[src/rtl/abv_stream_demux.sv]
`default_nettype none
// ============================================================================
// Module      : abv_stream_demux
// Description : 1-to-2 valid/ready stream demultiplexer. A per-beat select
//               bit steers each input beat into a one-entry registered
//               buffer on out0 or out1. Each output keeps a saturating
//               count of completed transfers.
//               Optional macro ABV_STREAM_DEMUX_CHECKS_EN compiles in the
//               immediate assertions and the sticky X-detect flag x_err.
// Revision    : 1.0 - initial release
// ============================================================================
module abv_stream_demux #(
   parameter int DW = 8,
   parameter int CW = 8
) (
   input  logic          clk,
   input  logic          rst_n,
   input  logic          in_valid,
   output logic          in_ready,
   input  logic          in_sel,
   input  logic [DW-1:0] in_data,
   output logic          out0_valid,
   input  logic          out0_ready,
   output logic [DW-1:0] out0_data,
   output logic          out1_valid,
   input  logic          out1_ready,
   output logic [DW-1:0] out1_data,
   output logic [CW-1:0] xfer_cnt0,
   output logic [CW-1:0] xfer_cnt1,
   output logic          x_err
);

   localparam logic [CW-1:0] C_CNT_MAX = {CW{1'b1}};

   // Buffer state: the valid bit is the whole EMPTY/FULL state per output.
   logic          out0_valid_q, out0_valid_d;
   logic          out1_valid_q, out1_valid_d;
   logic [DW-1:0] out0_data_q,  out0_data_d;
   logic [DW-1:0] out1_data_q,  out1_data_d;
   logic [CW-1:0] xfer_cnt0_q,  xfer_cnt0_d;
   logic [CW-1:0] xfer_cnt1_q,  xfer_cnt1_d;

   logic w_sel_ok;
   logic w_load0, w_load1;
   logic w_drain0, w_drain1;

`ifdef ABV_STREAM_DEMUX_CHECKS_EN
   // An unknown select must never steer a beat anywhere.
   assign w_sel_ok = (in_sel === 1'b0) || (in_sel === 1'b1);
`else
   assign w_sel_ok = 1'b1;
`endif

   // Ready follows the buffer the current beat is aimed at; a FULL buffer
   // can still accept when it is draining in the same cycle.
   always_comb begin
      in_ready = 1'b0;
      if (w_sel_ok) begin
         in_ready = in_sel ? (!out1_valid_q || out1_ready)
                           : (!out0_valid_q || out0_ready);
      end
   end

   assign w_load0  = in_valid && in_ready && w_sel_ok && !in_sel;
   assign w_load1  = in_valid && in_ready && w_sel_ok &&  in_sel;
   assign w_drain0 = out0_valid_q && out0_ready;
   assign w_drain1 = out1_valid_q && out1_ready;

   // Next-state for both buffers and counters; load wins over drain.
   always_comb begin
      out0_valid_d = out0_valid_q;
      out1_valid_d = out1_valid_q;
      out0_data_d  = out0_data_q;
      out1_data_d  = out1_data_q;
      xfer_cnt0_d  = xfer_cnt0_q;
      xfer_cnt1_d  = xfer_cnt1_q;

      if (w_load0) begin
         out0_valid_d = 1'b1;
         out0_data_d  = in_data;
      end else if (w_drain0) begin
         out0_valid_d = 1'b0;
      end

      if (w_load1) begin
         out1_valid_d = 1'b1;
         out1_data_d  = in_data;
      end else if (w_drain1) begin
         out1_valid_d = 1'b0;
      end

      if (w_drain0 && (xfer_cnt0_q != C_CNT_MAX)) begin
         xfer_cnt0_d = xfer_cnt0_q + 1'b1;
      end
      if (w_drain1 && (xfer_cnt1_q != C_CNT_MAX)) begin
         xfer_cnt1_d = xfer_cnt1_q + 1'b1;
      end
   end

   // State registers; reset drops any beat in flight.
   always_ff @(posedge clk or negedge rst_n) begin
      if (!rst_n) begin
         out0_valid_q <= 1'b0;
         out1_valid_q <= 1'b0;
         out0_data_q  <= '0;
         out1_data_q  <= '0;
         xfer_cnt0_q  <= '0;
         xfer_cnt1_q  <= '0;
      end else begin
         out0_valid_q <= out0_valid_d;
         out1_valid_q <= out1_valid_d;
         out0_data_q  <= out0_data_d;
         out1_data_q  <= out1_data_d;
         xfer_cnt0_q  <= xfer_cnt0_d;
         xfer_cnt1_q  <= xfer_cnt1_d;
      end
   end

   assign out0_valid = out0_valid_q;
   assign out1_valid = out1_valid_q;
   assign out0_data  = out0_data_q;
   assign out1_data  = out1_data_q;
   assign xfer_cnt0  = xfer_cnt0_q;
   assign xfer_cnt1  = xfer_cnt1_q;

`ifdef ABV_STREAM_DEMUX_CHECKS_EN
   logic          x_err_q;
   logic          stall0_q, stall1_q;
   logic [DW-1:0] prev_data0_q, prev_data1_q;
   logic [CW-1:0] prev_cnt0_q, prev_cnt1_q;

   // Sticky X flag: any unknown on a valid beat's control or payload.
   always_ff @(posedge clk or negedge rst_n) begin
      if (!rst_n) begin
         x_err_q <= 1'b0;
      end else if (in_valid && ((^in_sel === 1'bx) || (^in_data === 1'bx))) begin
         x_err_q <= 1'b1;
      end
   end

   assign x_err = x_err_q;

   // Protocol checks: X on valid beats, stall stability, monotonic counters.
   always_ff @(posedge clk or negedge rst_n) begin
      if (!rst_n) begin
         stall0_q     <= 1'b0;
         stall1_q     <= 1'b0;
         prev_data0_q <= '0;
         prev_data1_q <= '0;
         prev_cnt0_q  <= '0;
         prev_cnt1_q  <= '0;
      end else begin
         if (in_valid) begin
            a_sel_known : assert (^in_sel !== 1'bx)
               else $error("abv_stream_demux: in_sel is X/Z while in_valid");
            a_data_known : assert (^in_data !== 1'bx)
               else $error("abv_stream_demux: in_data is X/Z while in_valid");
         end
         if (stall0_q) begin
            a_stall0 : assert (out0_valid_q && (out0_data_q == prev_data0_q))
               else $error("abv_stream_demux: out0 changed during stall");
         end
         if (stall1_q) begin
            a_stall1 : assert (out1_valid_q && (out1_data_q == prev_data1_q))
               else $error("abv_stream_demux: out1 changed during stall");
         end
         a_cnt0_mono : assert (xfer_cnt0_q >= prev_cnt0_q)
            else $error("abv_stream_demux: xfer_cnt0 decremented");
         a_cnt1_mono : assert (xfer_cnt1_q >= prev_cnt1_q)
            else $error("abv_stream_demux: xfer_cnt1 decremented");
         stall0_q     <= out0_valid_q && !out0_ready;
         stall1_q     <= out1_valid_q && !out1_ready;
         prev_data0_q <= out0_data_q;
         prev_data1_q <= out1_data_q;
         prev_cnt0_q  <= xfer_cnt0_q;
         prev_cnt1_q  <= xfer_cnt1_q;
      end
   end
`else
   assign x_err = 1'b0;
`endif

endmodule
`default_nettype wire

[config.mk]
export PLATFORM = ihp-sg13g2
export DESIGN_NAME = abv_stream_demux
export DESIGN_NICKNAME = d
export VERILOG_FILES = /design/src/rtl/abv_stream_demux.sv
export SDC_FILE = /design/constraint.sdc
export NUM_CORES = 1
export LEC_CHECK = 0
export BUFFER_PORTS_ARGS = -buffer_cell sg13g2_buf_2
export CAP_MARGIN = 10
export CORE_AREA = 20 20 125 128
export CTS_BUF_LIST = sg13g2_buf_8 sg13g2_buf_16
export DETAILED_ROUTE_END_ITERATION = 8
export DIE_AREA = 0 0 145 148
export HOLD_SLACK_MARGIN = 0.05
export PLACE_DENSITY = 0.47
export SYNTH_ARGS = -nofsm -noshare
export SYNTH_HDL_FRONTEND = slang
export SYNTH_SLANG_ARGS = --single-unit
[constraint.sdc]
create_clock -name clk -period 1.2 [get_ports clk]
set_input_delay 0.12 -clock clk [delete_from_list [all_inputs] [get_ports clk]]
set_output_delay 0.12 -clock clk [all_outputs]
set_load 0.03 [all_outputs]
# Word-level counts from Yosys, hierarchy flattened
# Index checks and enable logic that the tools add are counted.
# Widths: inputs -> output; s select.
[classes]
reduce_logical = 14
add_sub_neg = 2
shifts = 0
div_mod_pow = 0
bitwise_logic = 0
mux = 5
eq_ne = 2
n_lt_le_gt_ge = 0
n_mul = 0
[ops]
columns = ["cell", "n"]
rows = [
  ["$add 8x1->8 const B", 2],
  ["$ne 8x8->1 const B", 2],
  ["$logic_and 1x1->1", 7],
  ["$mux 1", 5],
  ["$reduce_bool 2->1", 2],
  ["$logic_not 1->1", 3],
  ["$logic_or 1x1->1", 2],
]
[totals]
latchBits = 0
wordCells = 29
inputBits = 14
mem_count = 0
ramBits = 0
output_inout_bits = 36
rom_bits = 0
register_bits = 34

# Depth between registers and ports, before layout
# Gate-level depths: netlist of run 1.
[depth]
depth_word = 6
mapped_depth = 4
ltp_nobuf = 3

# Worst setup path before layout of run 1
# OpenSTA, ideal clock, no wires.
[synth_path]
path_type = "reg-to-reg"
start = "register xfer_cnt0_q[0] (netlist: xfer_cnt0[0])"
end = "register xfer_cnt0_q[6] (netlist: xfer_cnt0[6])"
period_less_slack_ns = 1.000
n_path_buf = 1
setup_time_ns = 0.123
required_time_ns = 1.077
setup_slack_ns = 0.200
stages_incl_launch_ff = 5
arrival_time_ns = 0.877
cell_sequence = "dfrbpq_1 > and4_1 > buf_8 > and4_1 > mux2_1"
[synth_via]
elab_chain_len = 2
word_cells_on_any_way = 3
cone_classes = "add/sub: 1; eq/ne: 1; reduce/logical: 1"
[synth_rtl]
columns = ["item", "line", "text"]
rows = [
  ["start, declared", "40", "logic [CW-1:0] xfer_cnt0_q, xfer_cnt0_d;"],
  ["start signal, assigned", "114", "xfer_cnt0_q <= xfer_cnt0_d;"],
  ["branches (longest 2 deep; another with $add 8x1->8)", "n/a", ""],
]
# Several ways; the timed one is not identified.
# A chain may end at the register's enable or synchronous reset.

# Final worst setup path of run 1
# Same ends and word-level chain as after synthesis.

==> results.sh, run 1 <==
export IMPL_syn_area_um2=2700
export IMPL_hp_start="in_data[0]"
export IMPL_grt_ovfl_total=0
export IMPL_clk_latency_ps=170
export IMPL_drt_initial_drc_count=41
export IMPL_synth_top_area_share_pct=61.7
export IMPL_synth_cell_types=21
export IMPL_period_needed_ps=966
export IMPL_port_buffers=48
export IMPL_synth_area_top_cells="dfrbpq_1 (62%), mux2_1 (16%), a21oi_1 (3.0%)"
export IMPL_grt_start_max_net_pins=9
export IMPL_metal4WireLength_um=51
export IMPL_seq_area_um2=1670
export IMPL_rsz0062_at_grt="no"
export IMPL_drc=0
export IMPL_max_slew_margin_pct=91.6
export IMPL_endpoint_kind="flip-flop"
export IMPL_path_class="flip-flop to flip-flop"
export IMPL_rr_startpoint="xfer_cnt0[0]"
export IMPL_fin_nets=198
export IMPL_crit_fanout=7
export IMPL_syn2layout_area_growth_pct=25.9
export IMPL_antenna_found_initial=0
export IMPL_vias=1108
export IMPL_drv_fanout=0
export IMPL_cp_startpoint="xfer_cnt0[0]"
export IMPL_die_h_um=148
export IMPL_synth_common_cells="dfrbpq_1 (34), mux2_1 (24), nand2_1 (11)"
export IMPL_crit_top_cell="and4_1"
export IMPL_synth_most_common_cell="dfrbpq_1"
export IMPL_tap_cells=0
export IMPL_setup_ws_ps=234
export IMPL_synth_nets=134
export IMPL_clockBufferDepth=2
export IMPL_required_ps=1250
export IMPL_peakVddDrop_v=0.00482
export IMPL_die_x_um=145
export IMPL_placed_cell_area_um2=3160
export IMPL_grt_pass1_wl_um=8280
export IMPL_dp_hpwl_um=4270
export IMPL_fmax_mhz=1040
export IMPL_postCtsHoldBufs=0
export IMPL_final_core_util_pct=31.8
export IMPL_clk_pin_slew_ps=30
export IMPL_tightest_slew_ps=210
export IMPL_design_area_um2=3400
export IMPL_yosys_warnings=1
export IMPL_core_um2=10700
export IMPL_grt_pass1_vias=1235
export IMPL_synthCells=120
export IMPL_worstSetupStartpointType="flip-flop"
export IMPL_status="complete, no violations"
export IMPL_cts_tree="built"
export IMPL_vias_per_cell=5.89
export IMPL_cts_buffers=9
export IMPL_synth_top_area_cell="dfrbpq_1"
export IMPL_globalplace_congestion=0.566
export IMPL_routedWlPerCell_um=28.8
export IMPL_rows=27
export IMPL_fin_crit_sh_pct=80.5
export IMPL_slew_violations=0
export IMPL_clockRootBuffer="buf_8"
export IMPL_cts_htree_levels=3
export IMPL_crit_arrival_ps=1020
export IMPL_fill_cells=713
export IMPL_critPathSlowestCell="and4_1"
export IMPL_ant_nets=0
export IMPL_initial_core_util_pct=25.3
export IMPL_rrSetupSlack_ps=230
export IMPL_numClockSinks=34
export IMPL_maxCapViolCount=0
export IMPL_final_setup_tns_ps=0
export IMPL_route_metal3_wl_um=2810
export IMPL_post_cts_resized=0
export IMPL_diodes=0
export IMPL_grt_use_total_pct=3.74
export IMPL_die_area_um2=21500
export IMPL_setup_viol=0
export IMPL_totalWireLength_um=5420
export IMPL_powerDensity_nw_per_um2=1110
export IMPL_hp_class="input port to flip-flop"
export IMPL_path_cells="and4_1, and4_1, mux2_1"
export IMPL_power_leakage_nw=472
export IMPL_synth_flop_cell="dfrbpq_1"
export IMPL_place_ws_ps=247
export IMPL_fin_skew_ps=1.56
export IMPL_avgSynthCellArea_um2=22.5
export IMPL_ios=50
export IMPL_postCtsSetupBuffers=0
export IMPL_yosysSeqAreaShare_pct=61.7
export IMPL_synth_seq_cells=34
export IMPL_layout_drive_gt1_share_pct=31.4
export IMPL_routedLengthmetal2_um=2550
export IMPL_hold_viol=0
export IMPL_multi_input_area_um2=973
export IMPL_drt_pass1_iter_count=4
export IMPL_crit_path_max_incr_delay_ps=250
## worst max-delay path: cells and delay by family (launching register included)
kind          cells  cell delay [ps]
flops             1              220
simple gates      2              460
mux               1              170
## placed cells by master, fill, tap and decap left out, drive strengths merged, types with 3 or more instances in the layout
master  count
buf        66
mux2       24
inv         7
nand3       4
nor2        4
a21oi       9
nand4       5
and2        3
dfrbpq     34
nand2b      6
and4        5
nand2      11
## worst paths after layout
kind / cells past startpoint / endpoint
setup / recovery: 3 / xfer_cnt0[6]
hold / removal: 2 / out1_data[0]
setup reg to reg: 3 / xfer_cnt0[6]
hold reg to reg: 1 / out0_data[6]
max in group asynchronous: 2 / out0_data[6]
min in group asynchronous: 1 / out0_data[5]
## stage by stage
step | cells | total power [mW] | hold WS, ps
5_1_grt | 188 | 3.95 | 133
4_1_cts | 188 | 3.82 | 136
2_1_floorplan | 120 | 2.55 | 217
3_5_place_dp | 173 | 2.92 | 311
3_3_place_gp | 173 | 2.89 | 300
6_report | 188 | 3.77 | 147
## logic make-up (layout without fill, tap and decap cells)
group           after synthesis  count (layout)  share of synthesized area [%]
other cells                   1               1                          0.269
mux                          24              24                           16.1
buf+inv                       5              73                           2.02
flops                        34              34                           61.7
compound gates               13              13                           4.64
simple gates                 42              42                           14.7
xor+xnor                      1               1                          0.538
## where the power goes
group | switching [mW] | internal (mW)
sequential | 0.153 | 1.90
clock | 0.320 | 0.564
combinational | 0.516 | 0.318
total | 0.989 | 2.78
## registers in the layout, summed over array words and instances (netlist names)
signal,count
xfer_cnt1,8
xfer_cnt0,8
out0_data,8
out1_valid,1
out0_valid,1
out1_data,8
## final cells by class
class	count	share of cell area [%]
tie	1	0.213
sequential	34	49.0
inverter	1	0.160
clock buffer	9	6.24
multi-input combinational	80	28.6
timing repair buffer	57	14.8
clock inverter	6	0.961
## layer usage
metal / share of wire (%) / vias up / global-route usage [%]
Metal5: 0 / - / 0
Metal4: 0.94 / 0 / 0
Metal2: 47 / 502 / 8.52
Metal3: 52 / 17 / 6.64
Metal1: - / 589 / -
Power figures use the tool's default switching activity.
==> run 2: changes to the inputs <==
- ABC_AREA: not set -> 1
- CORE_AREA: 20 20 125 128 -> 20 20 129 132
- DIE_AREA: 0 0 145 148 -> 0 0 149 152
- PLACE_DENSITY: 0.47 -> 0.46
- clock period: 1.2 -> 0.9 ns (I/O delays scaled with it)
==> run 2 against run 1 <==
The flow now finishes with violations (setup timing). Utilization up 1.8 points. Routed wire length increased by 10%. First-iteration DRC count shrank 29%. Clock power rose by 35%. Worst hold slack worse by 35 ps. Design area is 13% higher. Total power rose by 26%. Maximum frequency is 1.6% higher. Register-to-register slack got worse by 290 ps.
==> results.sh, run 2 <==
export IMPL_status="finished, violations left"
export IMPL_violations="setup timing"
export IMPL_avgSynthCellArea_um2=15.8
export IMPL_grt_use_total_pct=3.74
export IMPL_grt_busiest_layer="Metal2"
export IMPL_grt_ovfl_total=0
export IMPL_path_class="flip-flop to flip-flop"
export IMPL_clk_pin_slew_ps=30
export IMPL_tightest_slew_ps=216
export IMPL_metal3_usage_pct=6.84
export IMPL_gr_usage_metal4_pct=0
export IMPL_tap_cells=0
export IMPL_cts_buffers=9
export IMPL_routedWlPerCell_um=22.1
export IMPL_synth_nets=196
export IMPL_vias=1323
export IMPL_peakVddDrop_v=0.00897
export IMPL_r2r_cells=7
export IMPL_finalNonFillerCells=270
export IMPL_powerDensity_nw_per_um2=1230
export IMPL_slew_violations=0
export IMPL_crit_fanout=7
export IMPL_syn_area_um2=2870
export IMPL_core_um2=11500
export IMPL_numClockSinks=34
export IMPL_diodes=0
export IMPL_hold_viol=0
export IMPL_synthCells=182
export IMPL_cts_htree_levels=3
export IMPL_required_ps=950
export IMPL_use_metal2_pct=8.24
export IMPL_synth_top_area_share_pct=58.0
export IMPL_clockRootBuffer="buf_8"
export IMPL_synth_seq_cells=34
export IMPL_max_slew_margin_pct=91.4
export IMPL_fin_nets=280
export IMPL_synth_cell_types=20
export IMPL_power_leakage_nw=490
export IMPL_clk_latency_ps=170
export IMPL_path_cells="nand3_1, nor3_2, nand4_1, buf_4, nand2_2, nand2_1, nand2_1"
export IMPL_synth_flop_cell="dfrbpq_1"
export IMPL_postCtsHoldBufs=0
export IMPL_whs_path_depth=3
export IMPL_placed_cells_incl_taps=251
export IMPL_fin_skew_ps=2.06
export IMPL_layout_commonest_cell="buf_2"
export IMPL_crit_top_cell="nand2_1"
export IMPL_globalplace_congestion=0.530
export IMPL_vias_per_cell=4.90
export IMPL_ios=50
export IMPL_grt_pass1_wl_um=9110
export IMPL_antenna_found_initial=0
export IMPL_setup_ws_ps=-50.8
export IMPL_worstSetupStartpointType="flip-flop"
export IMPL_maxCapViolCount=0
export IMPL_crit_path_max_incr_delay_ps=180
export IMPL_fin_crit_sh_pct=106
export IMPL_synth_most_common_cell="nand2_1"
export IMPL_drt_pass1_iter_count=4
export IMPL_totalWireLength_um=5960
export IMPL_synth_common_cells="nand2_1 (52), dfrbpq_1 (34), inv_1 (25)"
export IMPL_die_x_um=149
export IMPL_grt_pass1_vias=1460
export IMPL_holdWs_ps=112
export IMPL_final_setup_tns_ps=-356
export IMPL_fmax_mhz=1050
export IMPL_dp_hpwl_um=4740
export IMPL_crit_arrival_ps=1000
export IMPL_grt_start_max_net_pins=9
export IMPL_endpoint_kind="flip-flop"
export IMPL_place_ws_ps=-112
export IMPL_ant_nets=0
export IMPL_path_depth=7
export IMPL_rsz0062_at_grt="yes"
export IMPL_critPathSlowestCell="dfrbpq_2"
export IMPL_port_buffers=48
export IMPL_period_needed_ps=951
export IMPL_path_delay_family="simple AND/OR/NAND/NOR gates"
export IMPL_drt_initial_drc_count=29
export IMPL_clockBufferDepth=2
export IMPL_rows=28
export IMPL_synth_area_top_cells="dfrbpq_1 (58%), nand2_1 (13%), o21ai_1 (5.7%)"
export IMPL_critPathBufInv=1
export IMPL_drv_fanout=0
export IMPL_cts_tree="built"
export IMPL_syn2layout_area_growth_pct=34.2
export IMPL_layout_drive_gt1_share_pct=37.4
export IMPL_synth_top_area_cell="dfrbpq_1"
export IMPL_final_cell_mix="buf_2 (54), nand2_1 (37), inv_1 (29)"
export IMPL_yosysSeqAreaShare_pct=58.0
export IMPL_die_h_um=152
export IMPL_drc=0
export IMPL_hp_class="input port to flip-flop"
export IMPL_die_area_um2=22600
export IMPL_yosys_warnings=1
export IMPL_initial_core_util_pct=25.0
export IMPL_setup_viol=13
-- run 2: report_power, final --
group / internal [mW] / switching [mW]
logic: 0.384 / 0.653
registers: 2.43 / 0.0794
clock network: 0.753 / 0.437
total: 3.56 / 1.17
-- run 2: cell families (layout without fill, tap and decap cells) --
group,Yosys count,count (layout),share of synthesized area [%]
AOI/OAI and AO/OA,20,20,6.31
xor gates and xnor gates,5,5,2.53
buffers and inverters,32,120,7.26
DFF,34,34,58.0
muxes,1,1,0.631
other,1,1,0.253
and+or+nand+nor,89,89,25.1
-- run 2: timing repair --
action | in CTS | in global routing
pin swaps | 3 | 4
endpoints found under the hold margin | 0 | 0
setup buffers | 4 | 3
gates cloned | 0 | 0
setup endpoints to repair | 13 | 17
gates resized for setup | 6 | 18
-- run 2: stage by stage --
step / power, mW / cell area (µm²) / utilization [%]
3_3_place_gp: 3.54 / 3500 / 30.5
3_5_place_dp: 3.55 / 3500 / 30.5
5_1_grt: 4.95 / 3860 / 33.6
4_1_cts: 4.77 / 3790 / 33.0
6_report: 4.73 / 3860 / 33.6
2_1_floorplan: 3.11 / 2900 / -
-- run 2: tightest hold or removal path: stages --
cell and delay [ps]:
buf_2 60, inv_1 40, o21ai_1 60
-- run 2: path summary, 6_finish.rpt --
check                        startpoint           end  slack (ps)
max                        xfer_cnt1[0]  xfer_cnt1[0]         -50
min                          in_data[2]  out0_data[2]         110
max reg2reg                xfer_cnt1[0]  xfer_cnt1[0]         -50
min reg2reg                out0_data[0]  out0_data[0]         290
max in group asynchronous         rst_n  out0_data[6]         430
min in group asynchronous         rst_n  out0_data[2]         180
-- run 2: final cells by class --
class,instances,area (µm²)
clock buffers,9,212
clock inverters,6,32.7
fillers,795,7620
inverters,25,143
multi-input cells,115,1070
flip-flops and latches,34,1680
tie cells,1,7.26
repair buffers,80,715
-- run 2: routing by layer --
metal / wire, µm / vias up
Metal1: - / 769
Metal2: 2950 / 545
Metal3: 2970 / 9
Metal4: 36 / 0
Metal5: 0 / -
==> run 3: changes to the inputs <==
- CELL_PAD_IN_SITES_DETAIL_PLACEMENT: not set -> 0
- CELL_PAD_IN_SITES_GLOBAL_PLACEMENT: not set -> 1
- PLACE_DENSITY: 0.46 -> 0.56
==> run 3 against run 2 <==
The run still ends with setup timing unresolved. Worst hold slack lost 1.6 ps. Clock power is essentially flat. Highest routed layer is now Metal3. Total power grew 0.20%. Sequential share of layout area is essentially flat. Utilization is essentially flat. Clock skew is essentially flat. First-iteration DRC count shrank 17%. Cell count grew 1.9%.
==> results.sh, run 3 (synthesis results as in run 2) <==
export IMPL_violations="setup timing"
export IMPL_rows=28
export IMPL_syn2layout_area_growth_pct=34.2
export IMPL_fmax_mhz=1040
export IMPL_port_buffers=48
export IMPL_setup_viol=10
export IMPL_grt_start_max_net_pins=9
export IMPL_path_class="flip-flop to flip-flop"
export IMPL_clockRootBuffer="buf_8"
export IMPL_worstSetupStartpointType="flip-flop"
export IMPL_drv_fanout=0
export IMPL_tap_cells=0
export IMPL_cts_htree_levels=3
export IMPL_routedLengthmetal2_um=2970
export IMPL_layout_commonest_cell="buf_2"
export IMPL_metal4WireLength_um=0
export IMPL_placed_cells_incl_taps=251
export IMPL_globalplace_congestion=0.529
export IMPL_grt_pass1_wl_um=9090
export IMPL_die_area_um2=22600
export IMPL_required_ps=950
export IMPL_die_h_um=152
export IMPL_dp_hpwl_um=4700
export IMPL_max_slew_margin_pct=90.4
export IMPL_clk_latency_ps=170
export IMPL_vias=1375
export IMPL_place_ws_ps=-63.8
export IMPL_drt_pass1_iter_count=3
export IMPL_routedWlPerCell_um=21.7
export IMPL_cts_buffers=9
export IMPL_route_metal3_wl_um=2990
export IMPL_peakVddDrop_v=0.00634
export IMPL_powerDensity_nw_per_um2=1230
export IMPL_final_core_util_pct=33.6
export IMPL_rrSetupSlack_ps=-60
export IMPL_power_leakage_nw=489
export IMPL_grt_ovfl_total=0
export IMPL_clk_pin_slew_ps=30
export IMPL_diodes=0
export IMPL_power_mw=4.74
export IMPL_rsz0062_at_grt="yes"
export IMPL_cts_tree="built"
export IMPL_drc=0
export IMPL_core_um2=11500
export IMPL_hp_class="input port to flip-flop"
export IMPL_totalWireLength_um=5960
export IMPL_fin_skew_ps=2.22
export IMPL_antenna_found_initial=0
export IMPL_numClockSinks=34
export IMPL_layout_drive_gt1_share_pct=34.2
export IMPL_hold_viol=0
export IMPL_vias_per_cell=5.00
export IMPL_grt_use_total_pct=3.74
export IMPL_slew_violations=0
export IMPL_ios=50
export IMPL_grt_pass1_vias=1511
export IMPL_maxCapViolCount=0
export IMPL_initial_core_util_pct=25.0
export IMPL_fin_nets=284
export IMPL_finalNonFillerCells=275
export IMPL_final_cell_mix="buf_2 (54), nand2_1 (39), inv_1 (31)"
export IMPL_period_needed_ps=959
export IMPL_drt_initial_drc_count=24
export IMPL_crit_arrival_ps=1010
export IMPL_tightest_slew_ps=239
export IMPL_endpoint_kind="flip-flop"
export IMPL_crit_fanout=7
export IMPL_ant_nets=0
export IMPL_fin_crit_sh_pct=107
export IMPL_clockBufferDepth=2
export IMPL_status="finished, violations left"
export IMPL_setup_ws_ps=-59.0
export IMPL_die_x_um=149
run 3: metal layers:
metal   up-vias  global-route usage (%)  part of all wire (%)
Metal5        -                       0                     0
Metal4        0                       0                     0
Metal3        0                    7.38                    50
Metal2      596                    7.55                    50
Metal1      779                       -                     -
run 3: what timing repair did:
item	4_1_cts	5_1_grt
endpoints found under the setup margin	13	25
pin swaps	1	5
setup buffers	2	6
gates resized for setup	2	17
hold buffers	0	0
run 3: final cells by class:
| cell class | count | area [µm²] |
|---|---|---|
| multi-input cells | 115 | 1060 |
| repair buffers | 84 | 722 |
| tie cells | 1 | 7.26 |
| inverters | 25 | 138 |
| clock buffers | 9 | 212 |
| flip-flops and latches | 34 | 1680 |
| clock inverters | 7 | 38.1 |
| fillers | 795 | 7630 |
run 3: path summary, 6_finish.rpt:
kind	startpoint	to	cells past startpoint
setup / recovery	xfer_cnt1[2]	xfer_cnt1[0]	7
hold / removal	in_data[4]	out0_data[4]	3
setup reg to reg	xfer_cnt1[2]	xfer_cnt1[0]	7
hold reg to reg	out1_data[4]	out1_data[4]	2
max in group asynchronous	rst_n	xfer_cnt1[2]	2
min in group asynchronous	rst_n	out1_data[7]	1
run 3: worst max-delay path, stage by stage, from the launching register on:
cell      delay, ps
dfrbpq_2        180
nand3_1         130
nor3_2          120
nand4_1         140
buf_4           130
nand2_2          50
nand2_1          60
nand2_1          40
run 3: through the flow:
step           TNS, ps  hold WS, ps  instance area, µm²
2_1_floorplan     -309          187                2900
3_3_place_gp      -280          279                3480
3_5_place_dp      -471          284                3480
4_1_cts           -270         98.0                3760
5_1_grt          -1460          105                3860
6_report          -251          111                3860
run 3: power by group:
part | switching (mW) | internal [mW]
clock network | 0.435 | 0.756
registers | 0.0805 | 2.43
logic | 0.657 | 0.388
total | 1.17 | 3.57
